File: config.mk
export PLATFORM = asap7
export DESIGN_NAME = stack_unit_flat
export DESIGN_NICKNAME = d
export VERILOG_FILES = /design/src/rtl/stack_pkg.sv /design/src/rtl/stack_unit_if.sv /design/src/rtl/stack_mem.sv /design/src/rtl/stack_unit.sv /design/src/flat_wrapper.sv
export SDC_FILE = /design/constraint.sdc
export NUM_CORES = 1
export LEC_CHECK = 0
export BUFFER_PORTS_ARGS = -buffer_cell BUFx4_ASAP7_75t_R
export CAP_MARGIN = 20
export CORE_UTILIZATION = 55
export CORNER = WC
export DETAILED_ROUTE_END_ITERATION = 8
export PLACE_DENSITY_LB_ADDON = 0.05
export SYNTH_ARGS = -nofsm -noshare
export SYNTH_HDL_FRONTEND = slang
export SYNTH_SLANG_ARGS = --single-unit
export TNS_END_PERCENT = 5
File: constraint.sdc
# times in ps, capacitances in fF
create_clock -name clk -period 610 [get_ports clk]
set_clock_uncertainty 20 [all_clocks]
set_input_delay 122 -clock clk [delete_from_list [all_inputs] [get_ports clk]]
set_output_delay 122 -clock clk [all_outputs]
set_load 0.5 [all_outputs]
File: src/rtl/stack_pkg.sv
// Shared definitions for the stack unit: selector encodings and FSM states.
// Selector encodings must track the upstream stack selection logic.
package stack_pkg;

  localparam int STACK_WIDTH = 8;
  localparam int STACK_DEPTH = 8;

  typedef enum logic [1:0] {
    SEL_NOP  = 2'b00,
    SEL_ALU  = 2'b01,
    SEL_PUSH = 2'b10,
    SEL_POP  = 2'b11
  } sel_e;

  typedef enum logic {
    ST_RUN   = 1'b0,
    ST_FAULT = 1'b1
  } state_e;

endpackage

File: src/rtl/stack_unit_if.sv
// Operation/status bundle between the stack selection logic (master) and
// the stack unit (slave).
interface stack_unit_if
  import stack_pkg::*;
#(
  parameter int WIDTH = STACK_WIDTH,
  parameter int DEPTH = STACK_DEPTH
);
  localparam int CNT_W = $clog2(DEPTH + 1);

  logic             sel_valid;
  logic [1:0]       selector;
  logic [WIDTH-1:0] data_in;
  logic             err_clr;
  logic [WIDTH-1:0] data_out;
  logic             out_valid;
  logic [CNT_W-1:0] depth;
  logic             empty;
  logic             full;
  logic             overflow_err;
  logic             underflow_err;
  logic             fault;

  modport master (
    output sel_valid, selector, data_in, err_clr,
    input  data_out, out_valid, depth, empty, full,
           overflow_err, underflow_err, fault
  );

  modport slave (
    input  sel_valid, selector, data_in, err_clr,
    output data_out, out_valid, depth, empty, full,
           overflow_err, underflow_err, fault
  );

endinterface

File: src/rtl/stack_mem.sv
// DEPTH x WIDTH stack storage: one synchronous write port, one
// combinational read port (driven with the top-of-stack index).
module stack_mem
  import stack_pkg::*;
#(
  parameter int WIDTH = STACK_WIDTH,
  parameter int DEPTH = STACK_DEPTH,
  localparam int AW   = $clog2(DEPTH)
) (
  input  logic             clk,
  input  logic             wr_en,
  input  logic [AW-1:0]    wr_addr,
  input  logic [WIDTH-1:0] wr_data,
  input  logic [AW-1:0]    rd_addr,
  output logic [WIDTH-1:0] rd_data
);

  logic [WIDTH-1:0] mem [DEPTH];

  always_ff @(posedge clk) begin
    if (wr_en) mem[wr_addr] <= wr_data;
  end

  assign rd_data = mem[rd_addr];

endmodule

File: src/rtl/stack_unit.sv
// LIFO stack executing the selected NOP / ALU write-back / PUSH / POP
// operation, with sticky overflow/underflow faults.
//
// state    | meaning
// ST_RUN   | operations accepted on sel_valid
// ST_FAULT | illegal op seen; ops ignored, state frozen until err_clr
module stack_unit
  import stack_pkg::*;
#(
  parameter int WIDTH = STACK_WIDTH,
  parameter int DEPTH = STACK_DEPTH
) (
  input  logic clk,
  input  logic rst_n,
  stack_unit_if.slave bus
);

  localparam int CNT_W = $clog2(DEPTH + 1);
  localparam int AW    = $clog2(DEPTH);

  state_e           state, state_nxt;
  sel_e             sel;
  logic [CNT_W-1:0] depth_q;
  logic [WIDTH-1:0] data_out_q;
  logic             out_valid_q;
  logic             ovf_q, unf_q;
  logic             empty_w, full_w;
  logic             push_ok, pop_ok, wb_ok, push_bad, unf_bad, clr_go;
  logic             mem_we;
  logic [AW-1:0]    top_idx, push_idx, mem_waddr;
  logic [WIDTH-1:0] top_data;

  assign sel      = sel_e'(bus.selector);
  assign empty_w  = (depth_q == '0);
  assign full_w   = (depth_q == CNT_W'(DEPTH));
  assign top_idx  = AW'(depth_q - CNT_W'(1));
  assign push_idx = AW'(depth_q);

  always_ff @(posedge clk) begin
    if (!rst_n) state <= ST_RUN;
    else        state <= state_nxt;
  end

  always_comb begin
    state_nxt = state;
    case (state)
      ST_RUN:   if (push_bad || unf_bad) state_nxt = ST_FAULT;
      ST_FAULT: if (bus.err_clr)         state_nxt = ST_RUN;
      default:                           state_nxt = ST_RUN;
    endcase
  end

  // Operation decode; everything is gated off outside RUN.
  always_comb begin
    push_ok  = 1'b0;
    pop_ok   = 1'b0;
    wb_ok    = 1'b0;
    push_bad = 1'b0;
    unf_bad  = 1'b0;
    clr_go   = (state == ST_FAULT) && bus.err_clr;
    if (state == ST_RUN && bus.sel_valid) begin
      case (sel)
        SEL_PUSH: begin
          push_ok  = !full_w;
          push_bad = full_w;
        end
        SEL_POP: begin
          pop_ok  = !empty_w;
          unf_bad = empty_w;
        end
        SEL_ALU: begin
          wb_ok   = !empty_w;
          unf_bad = empty_w;
        end
        default: ;
      endcase
    end
  end

  always_ff @(posedge clk) begin
    if (!rst_n) begin
      depth_q     <= '0;
      data_out_q  <= '0;
      out_valid_q <= 1'b0;
      ovf_q       <= 1'b0;
      unf_q       <= 1'b0;
    end else begin
      out_valid_q <= pop_ok || wb_ok;
      if (push_ok)     depth_q <= depth_q + CNT_W'(1);
      else if (pop_ok) depth_q <= depth_q - CNT_W'(1);
      if (pop_ok)      data_out_q <= top_data;
      else if (wb_ok)  data_out_q <= bus.data_in;
      if (clr_go) begin
        ovf_q <= 1'b0;
        unf_q <= 1'b0;
      end else begin
        if (push_bad) ovf_q <= 1'b1;
        if (unf_bad)  unf_q <= 1'b1;
      end
    end
  end

  // Write is squashed during reset so a same-cycle push leaves no trace.
  assign mem_we    = rst_n && (push_ok || wb_ok);
  assign mem_waddr = push_ok ? push_idx : top_idx;

  stack_mem #(.WIDTH(WIDTH), .DEPTH(DEPTH)) u_mem (
    .clk     (clk),
    .wr_en   (mem_we),
    .wr_addr (mem_waddr),
    .wr_data (bus.data_in),
    .rd_addr (top_idx),
    .rd_data (top_data)
  );

  assign bus.data_out      = data_out_q;
  assign bus.out_valid     = out_valid_q;
  assign bus.depth         = depth_q;
  assign bus.empty         = empty_w;
  assign bus.full          = full_w;
  assign bus.overflow_err  = ovf_q;
  assign bus.underflow_err = unf_q;
  assign bus.fault         = (state == ST_FAULT);

endmodule

File: src/flat_wrapper.sv
// flat-port wrapper written by rule: the top's interface ports become plain ports
module stack_unit_flat import stack_pkg::*;
#(
  parameter int WIDTH = STACK_WIDTH,
  parameter int DEPTH = STACK_DEPTH
)
  (clk, rst_n, bus_sel_valid, bus_selector, bus_data_in, bus_err_clr, bus_data_out, bus_out_valid, bus_depth, bus_empty, bus_full, bus_overflow_err, bus_underflow_err, bus_fault);
  stack_unit_if #(.WIDTH(WIDTH), .DEPTH(DEPTH)) bus_i ();
  input  logic clk;
  input  logic rst_n;
  input wire logic [$bits(bus_i.sel_valid)-1:0] bus_sel_valid;
  input wire logic [$bits(bus_i.selector)-1:0] bus_selector;
  input wire logic [$bits(bus_i.data_in)-1:0] bus_data_in;
  input wire logic [$bits(bus_i.err_clr)-1:0] bus_err_clr;
  output wire logic [$bits(bus_i.data_out)-1:0] bus_data_out;
  output wire logic [$bits(bus_i.out_valid)-1:0] bus_out_valid;
  output wire logic [$bits(bus_i.depth)-1:0] bus_depth;
  output wire logic [$bits(bus_i.empty)-1:0] bus_empty;
  output wire logic [$bits(bus_i.full)-1:0] bus_full;
  output wire logic [$bits(bus_i.overflow_err)-1:0] bus_overflow_err;
  output wire logic [$bits(bus_i.underflow_err)-1:0] bus_underflow_err;
  output wire logic [$bits(bus_i.fault)-1:0] bus_fault;
  assign bus_i.sel_valid = bus_sel_valid;
  assign bus_i.selector = bus_selector;
  assign bus_i.data_in = bus_data_in;
  assign bus_i.err_clr = bus_err_clr;
  assign bus_data_out = bus_i.data_out;
  assign bus_out_valid = bus_i.out_valid;
  assign bus_depth = bus_i.depth;
  assign bus_empty = bus_i.empty;
  assign bus_full = bus_i.full;
  assign bus_overflow_err = bus_i.overflow_err;
  assign bus_underflow_err = bus_i.underflow_err;
  assign bus_fault = bus_i.fault;
  stack_unit #(.WIDTH(WIDTH), .DEPTH(DEPTH)) u_core (.clk(clk), .rst_n(rst_n), .bus(bus_i));
endmodule
Yosys cells after proc, flatten, opt, wreduce, memory -nomap -nowiden. Memories as Yosys holds them, arrays and structs flattened. A register that Yosys moved wholly into a read port is not among the register bits. Cells that the tools add are included.

Bits in registers: 8. Bits in latches: 0. RAM bits: 64. Memory bits (read-only): 0. Bits of input ports: 14. Output and inout port bits: 18. Word-level logic and storage cells: 46. Memories: 1.

Add/sub/neg operators: 2. Multiply operators: 0. Divide/modulo/power cells: 0. Order comparisons: 0. Eq/ne operators: 4. Shift-type cells: 0. Mux-type cells: 18. Bitwise logic cells: 2. Reduce and logical (&&, ||, !) cells: 14.

Memory list: u_core.u_mem.mem (depth 8, width 8, read ports 1, clocked after Yosys merged registers in 1, write ports 1, RTL line stack_mem.sv:18) `logic [WIDTH-1:0] mem [DEPTH];`.

Operators by type and width (number): two-way mux 1 bit (14); two-way mux 4 bit (2); adder 4 x 1 -> 4 bit, second input constant (1); equality test 2 bit, second input constant (2); equality test 4 bit, second input constant (1); zero test 4 bit (1); nonzero test 2 bit (2); OR reduction 2 bit (2); subtractor 4 x 1 -> 4 bit, second input constant (1); logical AND 1 bit (3); zero test 1 bit (3); logical OR 1 bit (3); two-way mux 3 bit (1); equality test 2 x 1 -> 1 bit, second input constant (1); NOT 1 bit (2); one-hot mux 1 bit (2 select lines) (1).

Logic depth before layout (Yosys ltp). Gate-level depths: netlist of the first run.

Word-level depth: 8. Depth in mapped cells: 9. Mapped depth without buffers: 6.

Modules after synthesis. From an unflattened synthesis of the first run, not the netlist that was laid out.

Cells, all modules: 468. Area total of the unflattened synthesis: 59.180 um2.

Modules (own cells, without submodules): stack_mem (instances 1, cells an instance 337, area each 43.988 um2, sequential area each 18.662 um2); stack_unit (instances 1, cells an instance 131, area each 15.192 um2, sequential area each 4.666 um2).

Least setup slack after synthesis of the first run. Ideal clock, no wire load.

Path type: input to register. Start: in bus_selector[0]. End: mem u_core.u_mem.mem[1][0] (netlist name). Setup time: 28.2 ps. Data arrival time: 420.4 ps. Required time: 561.8 ps. Setup slack: 141.4 ps. Stages: 7. Buffers on the path: 2. Path through: BUFx6f AND3x2 AND4x1 OA31x2 BUFx6f AND2x4 OA21x2.

Word-level cells in the longest chain between the ends: 7. Elaborated cells between the ends (all ways): 11. Classes of those cells: 2 x eq/ne; 7 x mux; 2 x reduce/logical.

Ends and longest elaborated chain: start, declared (RTL line flat_wrapper.sv:12) `input wire logic [$bits(bus_i.selector)-1:0] bus_selector;`; equality test 2 bit or equality test 2 x 1 -> 1 bit (tied branches) (RTL line stack_unit.sv:62) `case (sel)`; two-way mux 1 bit (RTL line stack_unit.sv:62); two-way mux 1 bit (RTL line stack_unit.sv:61) `if (state == ST_RUN && bus.sel_valid) begin`; logical OR 1 bit (RTL line stack_unit.sv:104) `assign mem_we = rst_n && (push_ok || wb_ok);`; logical AND 1 bit (RTL line stack_unit.sv:104); two-way mux 1 bit (RTL line stack_mem.sv:21) `if (wr_en) mem[wr_addr] <= wr_data;`; two-way mux 1 bit (implied by the code) (RTL line stack_mem.sv:21); end, declared (RTL line stack_mem.sv:18).

Parallel ways exist; a longest one is shown, timed or not.

Final worst setup path of the first run.
Start: reg u_core.depth_q[2], in the netlist u_core.bus.depth[2]. End: out bus_depth[2].

RTL lines: start, declared (RTL line stack_unit.sv:23) `logic [CNT_W-1:0] depth_q;`; start signal, assigned (RTL line stack_unit.sv:89) `if (push_ok) depth_q <= depth_q + CNT_W'(1);`; start signal, assigned (RTL line stack_unit.sv:90) `else if (pop_ok) depth_q <= depth_q - CNT_W'(1);`; end, declared (RTL line flat_wrapper.sv:17) `output wire logic [$bits(bus_i.depth)-1:0] bus_depth;`.

No word-level cell between the ends.

==> results.json, run 1 <==
{
  "status": "completed",
  "p_per_area_nw_per_um2": 5240,
  "drt-initial-drc-count": 90,
  "drive_above_1_share_pct": 32.9,
  "die_height_um": 13.0,
  "cts.sinks": 80,
  "path_cells": "BUFx2 -> INVx1 -> BUFx2 -> BUFx4",
  "nNetsFinal": 556,
  "insertion_delay_ps": 93,
  "max_cap_viol_count": 0,
  "finalNonFillerCells": 627,
  "postSynthCellCount": 536,
  "crit_top_cell": "BUFx2",
  "place_congestion": 0.565,
  "critPathTopFamily": "buffers and inverters",
  "drtAntennaViolNets": 0,
  "crit_fanout": 11,
  "leakage_nw": 900,
  "core_um2": 118,
  "crit_buf_inv": 4,
  "rows": 40,
  "mostFrequentLayoutCells": "INVx1 (80), DFFHQNx1 (77), AND3x1 (42)",
  "cts_root_buf": "BUFx4",
  "seq_area_frac_synth_pct": 35.3,
  "cp-end-kind": "output port",
  "antenna_cells": 0,
  "synthesis.nets": 550,
  "cpPeakStageDelay_ps": 113,
  "finalCriticalPeriod_ps": 575,
  "dr_total_vias": 5014,
  "yosysWarningCount": 1,
  "synth_seq_cells": 80,
  "grt_usage_pct": 11.1,
  "hp-class": "input port to flip-flop",
  "clk_pin_slew_ps": 36,
  "tns_ps": 0,
  "slew_headroom_pct": 44.1,
  "grt_pass1_wl_mm": 2.34,
  "register_area_um2": 23.4,
  "postLayoutCoreUtil_pct": 58.9,
  "hpwl_um": 997,
  "grt_max_degree": 41,
  "multi_input_area_um2": 33.6,
  "die_x_um": 13.0,
  "ys.flop_type": "DFFHQNx1",
  "slew_viol_final": 0,
  "fin_hold_ws_ps": 50.3,
  "routed_via_density": 8.00,
  "syn-cell-area_um2": 66.0,
  "final_common_cell": "INVx1",
  "slowest_stage": "DFFHQNx2",
  "fin_crit_sh_pct": 94.3,
  "r2r_slack_ps": 83,
  "rsz0062_at_grt": "false",
  "fmax_mhz": 1740,
  "nFillCells": 654,
  "portBuffers": 31,
  "initial_utilization_pct": 56.0,
  "cp-start-kind": "flip-flop",
  "worst_pin_slew_ps": 179,
  "area_delta_synth_final_pct": 5.08,
  "io-pin-count": 32,
  "place_inst": 609,
  "setup_viol": 0,
  "drtPass1Iterations": 4,
  "drc": 0,
  "cp.required_ps": 468,
  "synthArstFlopShare_pct": 0,
  "drt-total-wl_mm": 1.49,
  "gr-total-overflow": 0,
  "die_area_um2": 168,
  "cts_tree": "built",
  "crit_arrival_ps": 433,
  "finalHoldViolations": 0,
  "cts_hold_buf": 0,
  "irDropWorstVdd_mv": 2.51,
  "clockBufferDepth": 2,
  "htreeDepth": 3,
  "ys_types": 45,
  "avgSynthCellArea_um2": 0.123,
  "cts-buffers-inserted": 9,
  "routedWlPerCell_um": 2.37,
  "criticalPathCategory": "flip-flop to output port",
  "fin_total_pwr_w": 0.000364,
  "first_global_vias": 4457
}
## worst register-to-register path: stages (launching register included)
cell and delay, ps:
DFFHQNx2 121, BUFx5 81, NOR2x1 36, AO32x1 65, BUFx2 78, AND5x1 79, AO21x2 27
## report_power, final
| group | switching (W) | leakage, nW | total, W | internal (W) |
|---|---|---|---|---|
| registers | 0.0000101 | 216 | 0.000176 | 0.000166 |
| logic | 0.0000534 | 654 | 0.000106 | 0.0000518 |
| clock network | 0.0000408 | 30.4 | 0.0000819 | 0.0000410 |
| total | 0.000104 | 900 | 0.000364 | 0.000258 |
## path summary, 6_finish.rpt
path         depth (start not counted)                                     to                                   from
max                                  4                           bus_depth[2]       u_core.bus.depth[2]$_SDFFE_PN0P_
min                                  3            u_core.bus.fault$_SDFF_PN0_                            bus_err_clr
max reg2reg                          6       u_core.u_mem.mem[2][6]$_DFFE_PP_       u_core.bus.depth[0]$_SDFFE_PN0P_
min reg2reg                          1  u_core.bus.underflow_err$_SDFFE_PP0P_  u_core.bus.underflow_err$_SDFFE_PP0P_
## cell usage after synthesis (3+ instances only)
library cell	instances	area [µm²]
OA211x2	24	2.80
AO21x2	24	2.45
AND4x1	29	2.96
OR4x1	25	2.55
AOI221x1	3	0.612
NOR2x1	8	0.700
NAND2x2	3	0.437
OA31x2	3	0.656
OR3x1	13	1.14
INVx1	81	3.54
BUFx2	17	1.24
BUFx6f	13	1.90
BUFx4f	3	0.350
DFFHQNx1	80	23.3
NAND2x1	29	2.54
OR5x1	9	1.05
OA21x2	30	3.06
AOI21x1	3	0.350
XNOR2x2	3	0.481
AO31x2	3	0.700
BUFx3	16	1.40
AND3x1	42	3.67
AO21x1	29	2.54
AND5x1	8	0.933
AND2x2	7	0.612
## flip-flops by register name, summed over array words and instances (netlist names)
| register | count |
|---|---|
| u_core.bus.overflow_err | 1 |
| u_core.bus.depth | 4 |
| u_core.bus.data_out | 8 |
| u_core.bus.out_valid | 1 |
| u_core.bus.fault | 1 |
| u_core.bus.underflow_err | 1 |
| u_core.u_mem.mem | 64 |
## cell type report
type                            count  share of cell area, %
Timing Repair Buffer               47                   6.33
Inverter                           85                   5.61
Clock buffer                       16                   2.59
Sequential cell                    80                   33.7
Tap cell                           80                   3.36
Multi-Input combinational cell    319                   48.4
## routing by layer
layer,global-route usage [%],vias to the layer above,wire [µm]
M2,26.7,2781,592
M3,22.3,299,739
M1,-,1891,-
M4,2.08,43,119
M7,0,-,0
M5,3.21,0,34
M6,0,0,0
## per-stage QoR
step                      setup slack, ps  area [µm²]
final                                34.8        69.4
after global routing                 18.4        69.4
after CTS                            7.53        69.2
after detailed placement             78.3        67.4
after global placement               80.0        67.4
after floorplan                       141        66.0
## cell families (layout without fill, tap and decap cells)
family                    after synthesis  count (layout)  share of synthesized area, %
xor gates and xnor gates                3               3                         0.729
DFF                                    80              80                          35.3
AOI/OAI and AO/OA                     131             131                          22.5
and+or+nand+nor                       185             185                          27.7
buffers and inverters                 137             148                          13.8
## timing repair
item / in CTS / in global routing
hold endpoints to repair: 0 / 0
endpoints found under the setup margin: 0 / 2
gates resized for setup: 0 / 1
setup buffers: 0 / 2
Power figures use the tool's default switching activity.
==> run 2: changes to the inputs <==
==> constraint.sdc (replaced) <==
# times in ps, capacitances in fF
create_clock -name clk -period 610 [get_ports clk]
set_clock_uncertainty 20 [all_clocks]
set_input_delay 61 -clock clk [delete_from_list [all_inputs] [get_ports clk]]
set_output_delay 61 -clock clk [all_outputs]
set_load 0.5 [all_outputs]
==> run 2 against run 1 <==
Against the previous run:
- register-to-register slack about the same
- critical path depth down 1
- cell count down 0.48%
- first-iteration DRC count up 67%
- non-clock buffer count down 3
- critical path type unchanged
- highest routed layer unchanged
==> results.json, run 2 (synthesis gave the netlist of run 1 again) <==
{
  "rsz0062_at_grt": "false",
  "nNetsFinal": 553,
  "min_delay_path_depth": 4,
  "die_height_um": 13.0,
  "dr_total_vias": 4860,
  "cp-start-kind": "flip-flop",
  "first_global_vias": 4399,
  "clk_pin_slew_ps": 38,
  "crit_fanout": 26,
  "final_common_cell": "INVx1",
  "antenna_cells": 0,
  "worst_pin_slew_ps": 179,
  "setup_viol": 0,
  "clockBufferDepth": 2,
  "slew_headroom_pct": 44.1,
  "p_per_area_nw_per_um2": 5210,
  "finalHoldViolations": 0,
  "rows": 40,
  "ctsResizeCount": 0,
  "cts_tree": "built",
  "gr-total-overflow": 0,
  "leakage_nw": 897,
  "grt_max_degree": 42,
  "die_x_um": 13.0,
  "insertion_delay_ps": 95,
  "cts.sinks": 80,
  "drc": 0,
  "core_um2": 118,
  "grt_usage_pct": 11.1,
  "nFillCells": 686,
  "die_area_um2": 168,
  "criticalPathCategory": "flip-flop to output port",
  "drt-initial-drc-count": 150,
  "hpwl_mm": 1.02,
  "portBuffers": 31,
  "initial_utilization_pct": 56.0,
  "cts_setup_buffers": 0,
  "fin_crit_sh_pct": 86.6,
  "cp.required_ps": 529,
  "reg2regPathDepth": 6,
  "place_congestion": 0.575,
  "htreeDepth": 3,
  "drtAntennaViolNets": 0,
  "postLayoutCoreUtil_pct": 58.7,
  "drt-total-wl_mm": 1.50,
  "area_delta_synth_final_pct": 4.73,
  "slew_viol_final": 0,
  "mostFrequentLayoutCells": "INVx1 (81), DFFHQNx1 (77), AND3x1 (42)",
  "finalCriticalPeriod_ps": 529,
  "largest-register": "u_core.u_mem.mem",
  "irDropWorstVdd_mv": 2.75,
  "status": "completed",
  "routed_via_density": 7.79,
  "hp-class": "input port to flip-flop",
  "io-pin-count": 32,
  "cts_root_buf": "BUFx4",
  "drtPass1Iterations": 4,
  "routedWlPerCell_um": 2.41,
  "tns_ps": 0,
  "crit_arrival_ps": 448,
  "max_cap_viol_count": 0,
  "drive_above_1_share_pct": 32.4,
  "cts-buffers-inserted": 9,
  "grt_pass1_wl_mm": 2.31,
  "cts_hold_buf": 1,
  "fmax_mhz": 1890,
  "cp-end-kind": "output port",
  "largest_reg_flops": 64
}
[run 2: routing by layer]
layer	up-vias	wire length (µm)	global-route usage, %
M4	43	139	2.58
M3	284	731	22.0
M7	-	0	0
M5	0	37	3.36
M6	0	0	0
M2	2648	593	26.6
M1	1885	-	-
[run 2: final timing paths]
path / from / to / slack [ps]
max: u_core.bus.depth[1]$_SDFFE_PN0P_ / bus_empty / 81
min: bus_err_clr / u_core.bus.fault$_SDFF_PN0_ / 10
max reg2reg: u_core.bus.depth[2]$_SDFFE_PN0P_ / u_core.u_mem.mem[2][1]$_DFFE_PP_ / 84
min reg2reg: u_core.bus.underflow_err$_SDFFE_PP0P_ / u_core.bus.underflow_err$_SDFFE_PP0P_ / 59
[run 2: area by class of cell]
| class | instances | area (µm²) | share of cell area, % |
|---|---|---|---|
| Sequential cell | 80 | 23.4 | 33.8 |
| Tap cell | 80 | 2.33 | 3.37 |
| Inverter | 85 | 3.88 | 5.61 |
| Multi-Input combinational cell | 319 | 33.6 | 48.6 |
| Timing Repair Buffer | 44 | 4.23 | 6.12 |
| Clock buffer | 15 | 1.66 | 2.40 |
| Clock inverter | 1 | 0.0729 | 0.105 |
[run 2: stage by stage]
stage | instances | setup slack (ps) | hold slack [ps] | area [µm²] | power, W
after CTS | 624 | 79.2 | 6.86 | 69.1 | 0.000360
final | 624 | 81.5 | 10.4 | 69.1 | 0.000360
after detailed placement | 607 | 95.3 | 59.8 | 67.3 | 0.000286
after floorplan | 536 | 164 | 56.0 | 66.0 | 0.000274
after global routing | 624 | 65.4 | 4.30 | 69.1 | 0.000370
after global placement | 607 | 102 | 58.2 | 67.3 | 0.000285
[run 2: report_power, final]
| group | switching [W] | internal [W] |
|---|---|---|
| Sequential | 0.0000103 | 0.000166 |
| Combinational | 0.0000534 | 0.0000516 |
| Clock | 0.0000414 | 0.0000371 |
| Total | 0.000105 | 0.000254 |
[run 2: critical path: stages, from the launching register on]
cell and delay [ps]:
DFFHQNx2 113, BUFx2 103, AND4x1 88, BUFx4 49
